**src/rtl/ifetch_unit.sv**
```systemverilog
// Instruction fetch stage: owns the PC, issues one word fetch at a time and
// holds each fetched instruction for decode until it is consumed or squashed.
module ifetch_unit #(
    parameter int                  PC_WIDTH = 32,
    parameter logic [PC_WIDTH-1:0] RESET_PC = '0
) (
    input  logic                clk,
    input  logic                rst_n,
    output logic                imem_req_valid,
    input  logic                imem_req_ready,
    output logic [PC_WIDTH-1:0] imem_req_addr,
    input  logic                imem_resp_valid,
    input  logic [31:0]         imem_resp_data,
    output logic                id_valid,
    input  logic                id_ready,
    output logic [31:0]         id_instr,
    output logic [5:0]          id_opcode,
    output logic [PC_WIDTH-1:0] id_pc,
    output logic [PC_WIDTH-1:0] id_pc_plus4,
    input  logic                redirect_valid,
    input  logic [PC_WIDTH-1:0] redirect_pc
);

    typedef enum logic [1:0] {
        S_IDLE = 2'd0,
        S_REQ  = 2'd1,
        S_WAIT = 2'd2,
        S_HOLD = 2'd3
    } state_t;

    state_t              r_state;
    logic [PC_WIDTH-1:0] r_pc;
    logic                r_drop;
    logic [31:0]         r_id_instr;
    logic [PC_WIDTH-1:0] r_id_pc;

    state_t              w_state_nxt;
    logic [PC_WIDTH-1:0] w_pc_nxt;
    logic                w_drop_nxt;
    logic                w_capture;
    logic [PC_WIDTH-1:0] w_redirect_pc;

    assign w_redirect_pc = redirect_pc & ~PC_WIDTH'(3);

    // NOTE: sequential state uses non-blocking assignments so every register
    // samples pre-edge values regardless of statement order.
    always_ff @(posedge clk) begin
        if (!rst_n) begin
            r_state <= S_IDLE;
        end else begin
            r_state <= w_state_nxt;
        end
    end

    always_ff @(posedge clk) begin
        if (!rst_n) begin
            r_pc       <= RESET_PC;
            r_drop     <= 1'b0;
            r_id_instr <= '0;
            r_id_pc    <= '0;
        end else begin
            r_pc   <= w_pc_nxt;
            r_drop <= w_drop_nxt;
            if (w_capture) begin
                r_id_instr <= imem_resp_data;
                r_id_pc    <= r_pc;
            end
        end
    end

    // NOTE: every comb output gets a default first so no path infers a latch.
    always_comb begin
        w_state_nxt = r_state;
        w_pc_nxt    = r_pc;
        w_drop_nxt  = r_drop;
        w_capture   = 1'b0;
        case (r_state)
            S_IDLE: begin
                w_state_nxt = S_REQ;
            end
            S_REQ: begin
                if (imem_req_ready) begin
                    w_state_nxt = S_WAIT;
                    w_drop_nxt  = redirect_valid;
                end
                if (redirect_valid) begin
                    w_pc_nxt = w_redirect_pc;
                end
            end
            S_WAIT: begin
                if (imem_resp_valid) begin
                    w_drop_nxt = 1'b0;
                    if (redirect_valid) begin
                        w_state_nxt = S_REQ;
                        w_pc_nxt    = w_redirect_pc;
                    end else if (r_drop) begin
                        w_state_nxt = S_REQ;
                    end else begin
                        w_state_nxt = S_HOLD;
                        w_capture   = 1'b1;
                        w_pc_nxt    = r_pc + PC_WIDTH'(4);
                    end
                end else if (redirect_valid) begin
                    w_drop_nxt = 1'b1;
                    w_pc_nxt   = w_redirect_pc;
                end
            end
            S_HOLD: begin
                if (redirect_valid) begin
                    w_state_nxt = S_REQ;
                    w_pc_nxt    = w_redirect_pc;
                end else if (id_ready) begin
                    w_state_nxt = S_REQ;
                end
            end
            default: begin
                w_state_nxt = S_IDLE;
            end
        endcase
    end

    always_comb begin
        imem_req_valid = (r_state == S_REQ);
        id_valid       = (r_state == S_HOLD);
    end

    assign imem_req_addr = r_pc;
    assign id_instr      = r_id_instr;
    assign id_opcode     = r_id_instr[31:26];
    assign id_pc         = r_id_pc;
    assign id_pc_plus4   = r_id_pc + PC_WIDTH'(4);

endmodule

```
**config.mk**
```make
export PLATFORM = asap7
export DESIGN_NAME = ifetch_unit
export DESIGN_NICKNAME = d
export VERILOG_FILES = /design/src/rtl/ifetch_unit.sv
export SDC_FILE = /design/constraint.sdc
export NUM_CORES = 1
export LEC_CHECK = 0
export ABC_AREA = 1
export CAP_MARGIN = 20
export CORE_MARGIN = 1
export CORE_UTILIZATION = 55
export CORNER = TC
export CTS_BUF_LIST = BUFx16f_ASAP7_75t_R
export DETAILED_ROUTE_END_ITERATION = 16
export DONT_BUFFER_PORTS = 1
export PLACE_DENSITY = 0.82
export SYNTH_ARGS = -nofsm -noshare
export SYNTH_HDL_FRONTEND = slang
export SYNTH_SLANG_ARGS = --single-unit
```
**constraint.sdc**
```tcl
# times in ps, capacitances in fF
create_clock -name clk -period 300 [get_ports clk]
set_input_delay 45 -clock clk [delete_from_list [all_inputs] [get_ports clk]]
set_output_delay 45 -clock clk [all_outputs]
set_load 1 [all_outputs]
```
# Word-level counts from Yosys, hierarchy flattened
# Cells that the tools add are included.
word_totals:
  register_bits: 99
  input_bits: 70
  out_inout_bits: 136
  wordCells: 42
classes:
  addsub: 2
  n_eq_ne: 8
  n_mux: 20
  n_reduce_logical: 7
ops:
  columns: ["op", "n"]
  rows:
  - ["$mux W32", 4]
  - ["$add A32 B3 Y32 const B", 2]
  - ["$pmux W32 S2", 1]
  - ["$mux W2", 6]
  - ["$pmux W2 S4", 1]
  - ["$mux W1", 7]
  - ["$reduce_and A3 Y1", 2]
  - ["$eq A2 B2 Y1 const B", 2]
  - ["$ne A4 B4 Y1 const B", 1]
  - ["$reduce_bool A2 Y1", 2]
  - ["$ne A3 B1 Y1 const B", 1]
  - ["$ne A3 B3 Y1 const B", 1]
  - ["$eq A2 B1 Y1 const B", 1]
  - ["$logic_not A2 Y1", 1]
  - ["$ne A2 B1 Y1 const B", 1]
  - ["$ne A2 B2 Y1 const B", 1]
  - ["$pmux W1 S2", 1]
  - ["$reduce_and A2 Y1", 1]
  - ["$reduce_or A2 Y1", 1]

# Logic depth before layout (Yosys ltp)
# Gate-level depths: netlist of the first run.
logic_depth:
  word_depth: 5
  mapped_depth: 10
  ltp_nobuf: 9

# Worst setup path after synthesis of the first run
# OpenSTA, ideal clock, no wires.
synth_path:
  path_kind: "flip-flop to output port"
  from: "register r_id_pc[2], in the netlist id_pc[2]"
  to: "output id_pc_plus4[31]"
  arrival_ps: 253.5
  t_required_ps: 255.0
  path_slack_ps: 1.5
  path_stages_with_launch: 9
  n_path_buf: 1
  path_cell_list: "DFFHQNx1 NOR2x1 AND2x2 AND3x1 BUFx3 NAND2x2 NOR2x1 NAND2x1 XOR2x2"
synth_via:
  elab_chain_len: 1
synth_rtl:
  columns: ["element", "line", "source"]
  rows:
  - ["start: declaration", "35", "logic [PC_WIDTH-1:0] r_id_pc;"]
  - ["start signal: assignment", "66", "r_id_pc <= r_pc;"]
  - ["$add A32 B3 Y32", "131", "assign id_pc_plus4 = r_id_pc + PC_WIDTH'(4);"]
  - ["end: declaration", "19", "output logic [PC_WIDTH-1:0] id_pc_plus4,"]
# No other way between the ends.

# Worst setup path after layout of the first run
layout_path:
  from: "register r_id_pc[5], in the netlist id_pc[5]"
  to: "output id_pc_plus4[31]"
# Same word-level chain as after synthesis.

==> impl_results.md, run 1 <==
- FF-to-FF path depth: 8
- Final hold violation count: 0
- Critical Path RT: 255 ps
- RSZ-0062 raised after global routing: yes
- Largest cells by area after synthesis: DFFHQNx1, OA21x2, NOR2x1, NAND2x1, AOI21x1
- CP Max Fanout: 4
- Maxcap violations: 0
- Starting DRT DRC Count: ~110
- Storage element area: 28.9 sq um
- Ant. Diodes: 0
- Final nets: 899
- Status: complete, but fails checks
- Syn avg cell area: around 0.12 sq um
- Detailed Place HPWL: between 1.5 and 2 mm
- Crit share post-route: 106%
- Vias in the first global route: 6,407
- Final instance area: 103 sq um
- Yosys top cell area share: 31.0%
- Routed WL: approximately 2.2 mm
- Hold WC Path Type: primary input to flop
- Root Driver: BUFx16f
- Top-count cell post-synth: OA21x2
- Hold Crit Endpoint: r_state[1]
- Die X: 15.0 um
- Inst Count DP: 882
- Pwr Total: 1130 uW
- Syn Nets: 878
- Worst Setup End Kind: output pin
- Top_reg_cell synth: DFFHQNx1
- Hold depth: 1
- Crit path launch type: flop
- Area of the multi-input gates: around 56 sq um
- Setup ws final: -18.9 ps
- Total track usage: a little under an eighth
- Cell Area, Placed: 94.8 sq um
- Crit path from: id_pc[5]
- Tightest Pin Transition: 81.6 ps
- Crit path DAT: 274 ps
- Die ar.: 225 sq um
- # rows: 47
- Max-slew violation count: 0
- WS Path Type: flop to output pin
- Reg2Reg Setup Slack: 18 ps
- Non-Filler Instances: 928
- Routed Antenna Nets: 0
- Post-Synthesis Cells: roughly 810
- Clk_skew: 4.32 ps
- Top achievable clock speed: 3140 MHz
- Vias: 6,990
- RePlAce Congestion: 0.610
- RR Endpoint: imem_req_addr[18]
- Pwr per Cell Area: 11,000 mW/mm^2
- Dominant cell type by area after synthesis: DFFHQNx1
- Worst-path clk slew: 14 ps
- Largest net degree at the start of global routing: 73
- Port bufs: 0
- Asr flop ratio synth: 0%
- Pre-CTS WS: 9.35 ps
- CTS sink count: 99
- Core ar.: ~160 sq um
- Final min period: 319 ps
- RR Startpoint: imem_req_addr[5]
- Slew HR: 74.5%
- Setup-failing EPs final: 20
- First-pass GRT wire length: 3.27 mm
- Post-route DRC: 0
- Wire per inst: 2.35 um
- Layout Area Growth over Synthesis: 10.4%
- CP max-delay cell: DFFHQNx1
- Share of layout cells above drive strength 1: 36.1%
- Unique masters post-synth: 32
- Clock Latency Late Sink: 50 ps
- Flops & latches, synth: 99
- Synth warn: 1
- Top cells by count, synth: OA21x2, INVx1, DFFHQNx1, NOR2x1, NAND2x1
- Crit-path cells: NOR2x1 > AND3x2 > AND3x4 > NAND2x2 > NOR2x2 > NAND2x1 > XOR2x2
- Peak supply drop: 4460 uV
- LEAKAGE: 0.0990 uW
- Via/cell ratio: 7.53
- # IOs: 206
- Grt ovf: 0
- Hold wc startpoint: rst_n
- Sequential element share of the synthesized area: between 30 and 40%
- Failing checks: setup timing
- Pre-Repair DR Iteration Count: 6
- CP peak stage delay: 55 ps
- Fill cells: 817
- Starting Density: 56.6%
- Clk buf depth: 2
- H-Tree Depth: 3
- CTS tree: built
- CTS buffer count: 9
- Die Ht: 15.0 um
- Post-Syn Area: 93.1 sq um
worst max-delay path by stage:
stage | endpoint | slack (ps) | depth (start not counted)
2_1_floorplan | id_pc_plus4[31] | 1 | 8
3_3_place_gp | imem_req_addr[14] | 14 | 7
3_5_place_dp | imem_req_addr[14] | 9 | 7
4_1_cts | id_pc_plus4[26] | -18 | 7
5_1_grt | id_pc_plus4[26] | -27 | 7
6_report | id_pc_plus4[31] | -19 | 7
logic make-up (layout without fill, tap and decap cells):
family / count (synthesis) / in the layout / synth area share, %
buf+inv: 170 / 196 / 9.85
flops: 99 / 99 / 31.0
xor+xnor: 22 / 22 / 3.81
compound gates: 275 / 275 / 31.2
simple gates: 242 / 242 / 24.1
power breakdown:
part	leakage [uW]	switching, uW	internal, uW
combinational	0.0711	143	98.1
sequential	0.0219	31.9	441
clock	0.00595	193	229
state kept, by name, indices dropped and copies added (netlist names):
register / flops
id_instr: 32
id_pc: 32
imem_req_addr: 32
r_state: 2
r_drop: 1
per-stage QoR:
| stage | setup TNS (ps) | hold slack, ps | util [%] |
|---|---|---|---|
| global route | -416 | -0.0867 | 62.5 |
| finish | -204 | 0.932 | 62.5 |
| floorplan | 0 | 51.8 | - |
| global placement | 0 | 52.7 | 57.6 |
| detailed placement | 0 | 53.0 | 57.6 |
| CTS | -234 | 0.643 | 61.6 |
area by class of cell:
cell class / count / share of cell area (%)
Timing Repair Buffer: 58 / 5.16
Multi-Input combinational cell: 539 / 54.1
Sequential cell: 99 / 28.1
Clock inverter: 7 / 1.83
Tap cell: 94 / 2.67
Inverter: 122 / 5.37
Clock buffer: 9 / 2.81
per-layer routing:
layer	wire, um	track usage (%)
M2	750	24.6
M3	1000	22.2
M4	283	4.04
M5	141	4.29
M6	0	0
M7	0	0
repair_timing:
action / in CTS / in global routing
hold buffers: 2 / 10
hold endpoints to repair: 2 / 10
gates resized for setup: 14 / 4
pin swaps: 6 / 9
endpoints found under the setup margin: 22 / 26
setup buffers: 10 / 8
cell usage in the layout, fill, tap and decap left out, types with 6 or more instances in the layout:
| cell | count |
|---|---|
| OAI21x1 | 31 |
| AND4x1 | 6 |
| NOR2x1 | 81 |
| OA21x2 | 149 |
| DFFHQNx1 | 99 |
| BUFx2 | 12 |
| AND3x1 | 22 |
| BUFx16f | 9 |
| INVx1 | 110 |
| BUFx6f | 7 |
| NAND2x1 | 74 |
| AO21x1 | 43 |
| INVx2 | 11 |
| AOI21x1 | 43 |
| NAND2x2 | 6 |
| XOR2x2 | 21 |
| BUFx3 | 39 |
| AND2x2 | 25 |
critical path, delay by kind of cell, from the launching register on:
| kind | cells | cell delay [ps] |
|---|---|---|
| xor gates and xnor gates | 1 | 35 |
| DFF | 1 | 55 |
| and+or+nand+nor | 6 | 132 |
Power figures use the tool's default switching activity.
==> run 2: changes to the inputs <==
==> constraint.sdc (replaced) <==
# times in ps, capacitances in fF
create_clock -name clk -period 300 [get_ports clk]
set_input_delay 60 -clock clk [delete_from_list [all_inputs] [get_ports clk]]
set_output_delay 60 -clock clk [all_outputs]
set_load 1 [all_outputs]
==> impl_results.md, run 2 (synthesis gave the netlist of run 1 again) <==
- Tightest Pin Transition: 192 ps (+110 ps)
- Fill cells: 812 (-0.61%)
- Max-slew violation count: 0 (unchanged)
- WS Path Type: flop to output pin
- Pre-CTS WS: 0.0296 ps (-9.32 ps)
- Crit share post-route: 109% (+2.7 points)
- CTS tree: built
- Routed Antenna Nets: 0 (unchanged)
- Layout Area Growth over Synthesis: 9.02%
- Hold WC Path Type: primary input to flop
- Ant. Diodes: 0 (unchanged)
- Share of layout cells above drive strength 1: 35.9% (-0.18 points)
- # IOs: 206 (unchanged)
- Starting Density: 56.6% (unchanged)
- CTS Hold Bufs: 0 (-2)
- Routed wl M3: 1.03 mm (+3.1%)
- Total track usage: 11.6% (+0.34 points)
- Hold depth: 2 (+1)
- RePlAce Congestion: 0.571 (-6.5%)
- Vias: 6,955 (-0.50%)
- Clk_skew: 4.65 ps (+0.331 ps)
- Commonest non-fill, non-tap cell in the layout: OA21x2
- Critical Path RT: 240 ps (-15 ps)
- Grt ovf: 0 (unchanged)
- Pwr per Cell Area: 11,000 mW/mm^2 (-0.47%)
- LEAKAGE: 0.0989 uW (about the same)
- Worst Setup End Kind: output pin
- Routed WL: 2.19 mm (+0.51%)
- Worst-path clk slew: 13 ps (about the same)
- Crit path launch type: flop
- Top sig layer: M5
- Pre-Repair DR Iteration Count: 3 (-3)
- CP Max Fanout: 4 (unchanged)
- Cell Area, Placed: 95.5 sq um (+0.71%)
- Port bufs: 0 (unchanged)
- Final hold violation count: 0 (unchanged)
- Most frequent cells in the layout: OA21x2, INVx1, DFFHQNx1
- M4 WL post-DR: 311 um (+9.9%)
- Core Util, Final: 61.7% (-0.81 points)
- DRT M2 WL: 743 um (-0.93%)
- Final instance area: 102 sq um (-1.3%)
- Die X: 15.0 um (unchanged)
- Starting DRT DRC Count: 87 (-19%)
- Root Driver: BUFx16f
- Pwr Total: 1110 uW (-1.8%)
- Vias in the first global route: 6,513 (+1.7%)
- Peak supply drop: 3830 uV (-14%)
- Maxcap violations: 0 (unchanged)
- Crit path DAT: 267 ps (-7 ps)
- Clock Latency Late Sink: 50 ps (about the same)
- Status: complete, but fails checks
- Die Ht: 15.0 um (unchanged)
- First-pass GRT wire length: 3.39 mm (+3.6%)
- Core ar.: 164 sq um (unchanged)
- Via/cell ratio: 7.55 (+0.26%)
- H-Tree Depth: 3 (unchanged)
- Setup ws final: -26.9 ps (-7.98 ps)
- Largest net degree at the start of global routing: 73 (unchanged)
- RSZ-0062 raised after global routing: yes
- Slew HR: 40.1% (-34 points)
- Die ar.: 225 sq um (unchanged)
- Top achievable clock speed: 3060 MHz (-2.4%)
- Detailed Place HPWL: 1.65 mm (+0.85%)
- Final nets: 892 (-0.78%)
- Final min period: 327 ps (+7.98 ps)
- FF-to-FF path depth: 8 (unchanged)
- CTS sink count: 99 (unchanged)
- Post-route DRC: 0 (unchanged)
- CTS buffer count: 9 (unchanged)
- Failing checks: setup timing
- Clk buf depth: 2 (unchanged)
- Wire per inst: 2.38 um (+1.3%)
- # rows: 47 (unchanged)
- Setup-failing EPs final: 22 (+10%)
-- run 2: cell count changes in the layout (fill, tap and decap cells not counted), sizes merged --
cell,previous run,this run
BUF,67,61
INV,125,128
CKINVDC,4,0
-- run 2: worst max-delay path, stage by stage (launching register included) --
cell,delay [ps]
DFFHQNx1,55
NOR2x1,18
AND3x2,34
AND3x4,34
NAND2x2,13
NOR2x2,15
NAND2x1,12
XOR2x2,35
-- run 2: power breakdown --
part	leakage (uW)	switching [uW]	internal, uW
sequential	0.0219	30.8	441
combinational	0.0714	143	99.1
clock	0.00560	164	237
total	0.0989	338	777
-- run 2: final cells by class --
class                      count  area (sq um)  share of cell area [%]
clock buffer                  10          3.21                    3.16
clock inverter                 6         0.452                   0.445
inverter                     122          5.53                    5.44
multi-input combinational    539          55.9                    55.0
sequential                    99          28.9                    28.4
tap                           94          2.74                    2.70
timing repair buffer          51          4.84                    4.77
-- run 2: per-stage QoR --
stage	hold WS [ps]	instances	TNS, ps
global route	13.7	921	-604
CTS	13.8	915	-446
floorplan	60.5	808	-4.78
global placement	62.7	887	0
detailed placement	64.0	887	0
finish	16.7	921	-388
-- run 2: final timing paths --
path | start | to | slack (ps)
setup reg to reg | imem_req_addr[5] | imem_req_addr[18] | 21
hold reg to reg | imem_req_addr[14] | imem_req_addr[14] | 64
hold / removal | redirect_pc[8] | imem_req_addr[8] | 17
setup / recovery | id_pc[5] | id_pc_plus4[31] | -27
-- run 2: repair_timing --
item	in CTS	in global routing
resized for setup	10	8
setup buffers	12	6
pin swaps	9	12
gates cloned	0	0
setup endpoints to repair	22	22
-- run 2: metal layers --
layer,up-vias,GRT usage [%]
M2,3673,25.1
M1,2631,-
M5,0,3.53
M4,116,4.65
M3,535,23.4
M6,0,0
M7,-,0
==> run 3: changes to the inputs <==
--- a/config.mk
+++ b/config.mk
@@ -5,7 +5,6 @@
 export SDC_FILE = /design/constraint.sdc
 export NUM_CORES = 1
 export LEC_CHECK = 0
-export ABC_AREA = 1
 export CAP_MARGIN = 20
 export CORE_MARGIN = 1
 export CORE_UTILIZATION = 55
==> constraint.sdc (replaced) <==
# times in ps, capacitances in fF
create_clock -name clk -period 420 [get_ports clk]
set_input_delay 84 -clock clk [delete_from_list [all_inputs] [get_ports clk]]
set_output_delay 84 -clock clk [all_outputs]
set_load 1 [all_outputs]
==> impl_results.md, run 3 <==
- CP Max Fanout: 6 (+2)
- Commonest non-fill, non-tap cell in the layout: INVx1
- Starting Density: 55.7% (-0.88 points)
- CTS tree: built
- Clock Power Share: 43.1% (+7.1 points)
- Port bufs: 0 (unchanged)
- Asr flop ratio synth: 0% (unchanged)
- Final hold violation count: 0 (unchanged)
- Die Ht: 14.3 um (-5.0%)
- Worst-path clk slew: 13 ps (about the same)
- Starting DRT DRC Count: 175 (+100%)
- Cell Area, Placed: 82.3 sq um (-14%)
- Detailed Place HPWL: 1.43 mm (-13%)
- Total track usage: 11.4% (-0.23 points)
- CP peak stage delay: 58 ps (+3 ps)
- Crit path DAT: 340 ps (+73 ps)
- Post-route DRC: 0 (unchanged)
- Dominant cell type by area after synthesis: DFFHQNx1
- Routed Antenna Nets: 0 (unchanged)
- Largest net degree at the start of global routing: 101 (+38%)
- Slew HR: 48.6% (+8.4 points)
- Setup-failing EPs final: 1 (-95%)
- Non-Filler Instances: 751 (-18%)
- Share of layout cells above drive strength 1: 33.9% (-2.0 points)
- Top cells by count, synth: INVx1, DFFHQNx1, OA211x2, BUFx2, NAND2x1
- Post-Synthesis Cells: 680 (-16%)
- Worst Setup End Kind: output pin
- Most frequent cells in the layout: INVx1, DFFHQNx1, OA211x2
- WS Path Type: flop to output pin
- Int Pwr: 495 uW (-36%)
- Inst Count DP: 727 (-18%)
- Syn avg cell area: 0.122 sq um (+5.5%)
- Final nets: 727 (-18%)
- CTS buffer count: 9 (unchanged)
- Yosys top cell area share: 34.9% (+3.9 points)
- Crit share post-route: 101%
- RSZ-0062 raised after global routing: yes
- LEAKAGE: 0.0828 uW (-16%)
- Vias: 6,194 (-11%)
- Die ar.: 203 sq um (-9.8%)
- Switching part of the total: 24.9% (-5.4 points)
- Logic pwr share: 10.1% (-12 points)
- Post-Syn Area: 82.6 sq um (-11%)
- Ant. Diodes: 0 (unchanged)
- H-Tree Depth: 3 (unchanged)
- CTS sink count: 99 (unchanged)
- Final min period: 424 ps
- Status: complete, but fails checks
- Hold WC Path Type: primary input to flop
- Sequential element share of the synthesized area: 34.9% (+3.9 points)
- Largest cells by area after synthesis: DFFHQNx1, OA211x2, INVx1, NAND2x1, BUFx2
- Wire per inst: 2.60 um (+9.5%)
- Unique masters post-synth: 35 (+9.4%)
- Root Driver: BUFx16f
- Seq pwr share: 46.8% (+4.5 points)
- Layout Area Growth over Synthesis: 4.96%
- CP max-delay cell: OR4x2
- Pre-Repair DR Iteration Count: 6 (+3)
- Crit path launch type: flop
- Critical Path RT: 336 ps (+96 ps)
- Peak supply drop: 2330 uV (-39%)
- NetSw: 165 uW (-51%)
- Tightest Pin Transition: 165 ps (-26.9 ps)
- Maxcap violations: 0 (unchanged)
- CTS Hold Bufs: 0 (unchanged)
- Max-slew violation count: 0 (unchanged)
- Fill cells: 769 (-5.3%)
- Top_reg_cell synth: DFFHQNx1
- # IOs: 206 (unchanged)
- Final instance area: 86.7 sq um (-15%)
- Flops & latches, synth: 99 (unchanged)
- Vias in the first global route: 5,582 (-14%)
- Top achievable clock speed: 2360 MHz
- Clk_skew: 3.69 ps (-0.959 ps)
- Die X: 14.3 um (-5.0%)
- Routed WL: 1.95 mm (-11%)
- Via/cell ratio: 8.25 (+9.2%)
- Core ar.: 148 sq um (-9.8%)
- Failing checks: setup timing
- Crit-path cells: OR5x1 > OR4x2 > OR3x2 > OR5x1 > XNOR2x1
- Syn Nets: 750 (-15%)
- Synth warn: 1 (unchanged)
- First-pass GRT wire length: 3.01 mm (-11%)
- Clk buf depth: 2 (unchanged)
- RePlAce Congestion: 0.607 (+6.3%)
- CP most frequent cell: OR5x1
- Pwr per Cell Area: 7610 mW/mm^2 (-31%)
- Setup ws final: -4.15 ps (+22.7 ps)
- Top-count cell post-synth: INVx1
- Clock Latency Late Sink: 48 ps (about the same)
- # rows: 45 (-4.3%)
- Grt ovf: 0 (unchanged)
run 3: cell types whose count changed in the layout (fill, tap and decap cells not counted), sizes merged, moves of 32 or more:
cell	delta
NOR2	-74
NAND2	-32
OR2	+38
OA21	-117
AOI21	-37
OA211	+66
run 3: final timing paths:
kind / end / slack (ps) / start / depth (start not counted)
worst min register to register: imem_req_addr[12] / 73 / imem_req_addr[12] / 1
worst max-delay path: id_pc_plus4[31] / -4 / id_pc[6] / 5
worst max register to register: imem_req_addr[28] / 36 / imem_req_addr[7] / 6
worst min-delay path: imem_req_addr[12] / 51 / redirect_pc[12] / 2
run 3: repair_timing:
| item | CTS | global route |
|---|---|---|
| endpoints found under the setup margin | 8 | 6 |
| gates resized for setup | 2 | 0 |
| setup buffers | 5 | 4 |
| hold endpoints to repair | 0 | 0 |
| pin swaps | 6 | 3 |
run 3: stage by stage:
step / TNS [ps] / hold WS [ps] / util [%] / setup slack [ps] / power (uW)
global placement: 0 / 71.7 / 55.5 / 18.2 / 381
floorplan: 0 / 64.3 / - / 32.6 / 381
detailed placement: 0 / 72.9 / 55.5 / 14.7 / 383
CTS: -13.2 / 43.3 / 58.3 / -8.71 / 661
finish: -4.15 / 51.1 / 58.5 / -4.15 / 660
global route: -31.5 / 46.6 / 58.5 / -13.3 / 672
run 3: critical path: cells and delay by family, from the launching register on:
kind             cells  cell delay [ps]
XOR/XNOR             1               26
flip-flops           1               52
AND/OR/NAND/NOR      4              213
run 3: layer usage:
layer  wire (um)  GRT usage (%)
M6             0              0
M2           675           24.2
M4           269           5.35
M7             0              0
M5           120           4.66
M3           888           21.7
run 3: power by group through the flow:
| stage | sequential (uW) | clock (uW) | combinational (uW) |
|---|---|---|---|
| after floorplan | 313 | 0 | 67.4 |
| after global placement | 316 | 0 | 64.8 |
| after detailed placement | 316 | 0 | 66.2 |
| after CTS | 309 | 285 | 66.5 |
| after global routing | 310 | 293 | 70.0 |
| final | 309 | 284 | 66.5 |
run 3: layout make-up:
type	count	area [sq um]	area share, %
flip-flops and latches	99	28.9	33.3
well taps	90	2.62	3.03
inverters	109	4.77	5.50
repair buffers	26	2.33	2.69
clock buffers	10	3.21	3.70
multi-input cells	412	44.5	51.3
clock inverters	5	0.437	0.504
run 3: kinds of logic (layout without fill, tap and decap cells):
group	count (synthesis)	in the layout	share of synthesized area [%]
AOI/OAI and AO/OA	159	159	22.8
DFF	99	99	34.9
buffers and inverters	169	150	11.3
xor gates and xnor gates	20	20	3.90
and+or+nand+nor	233	233	27.1
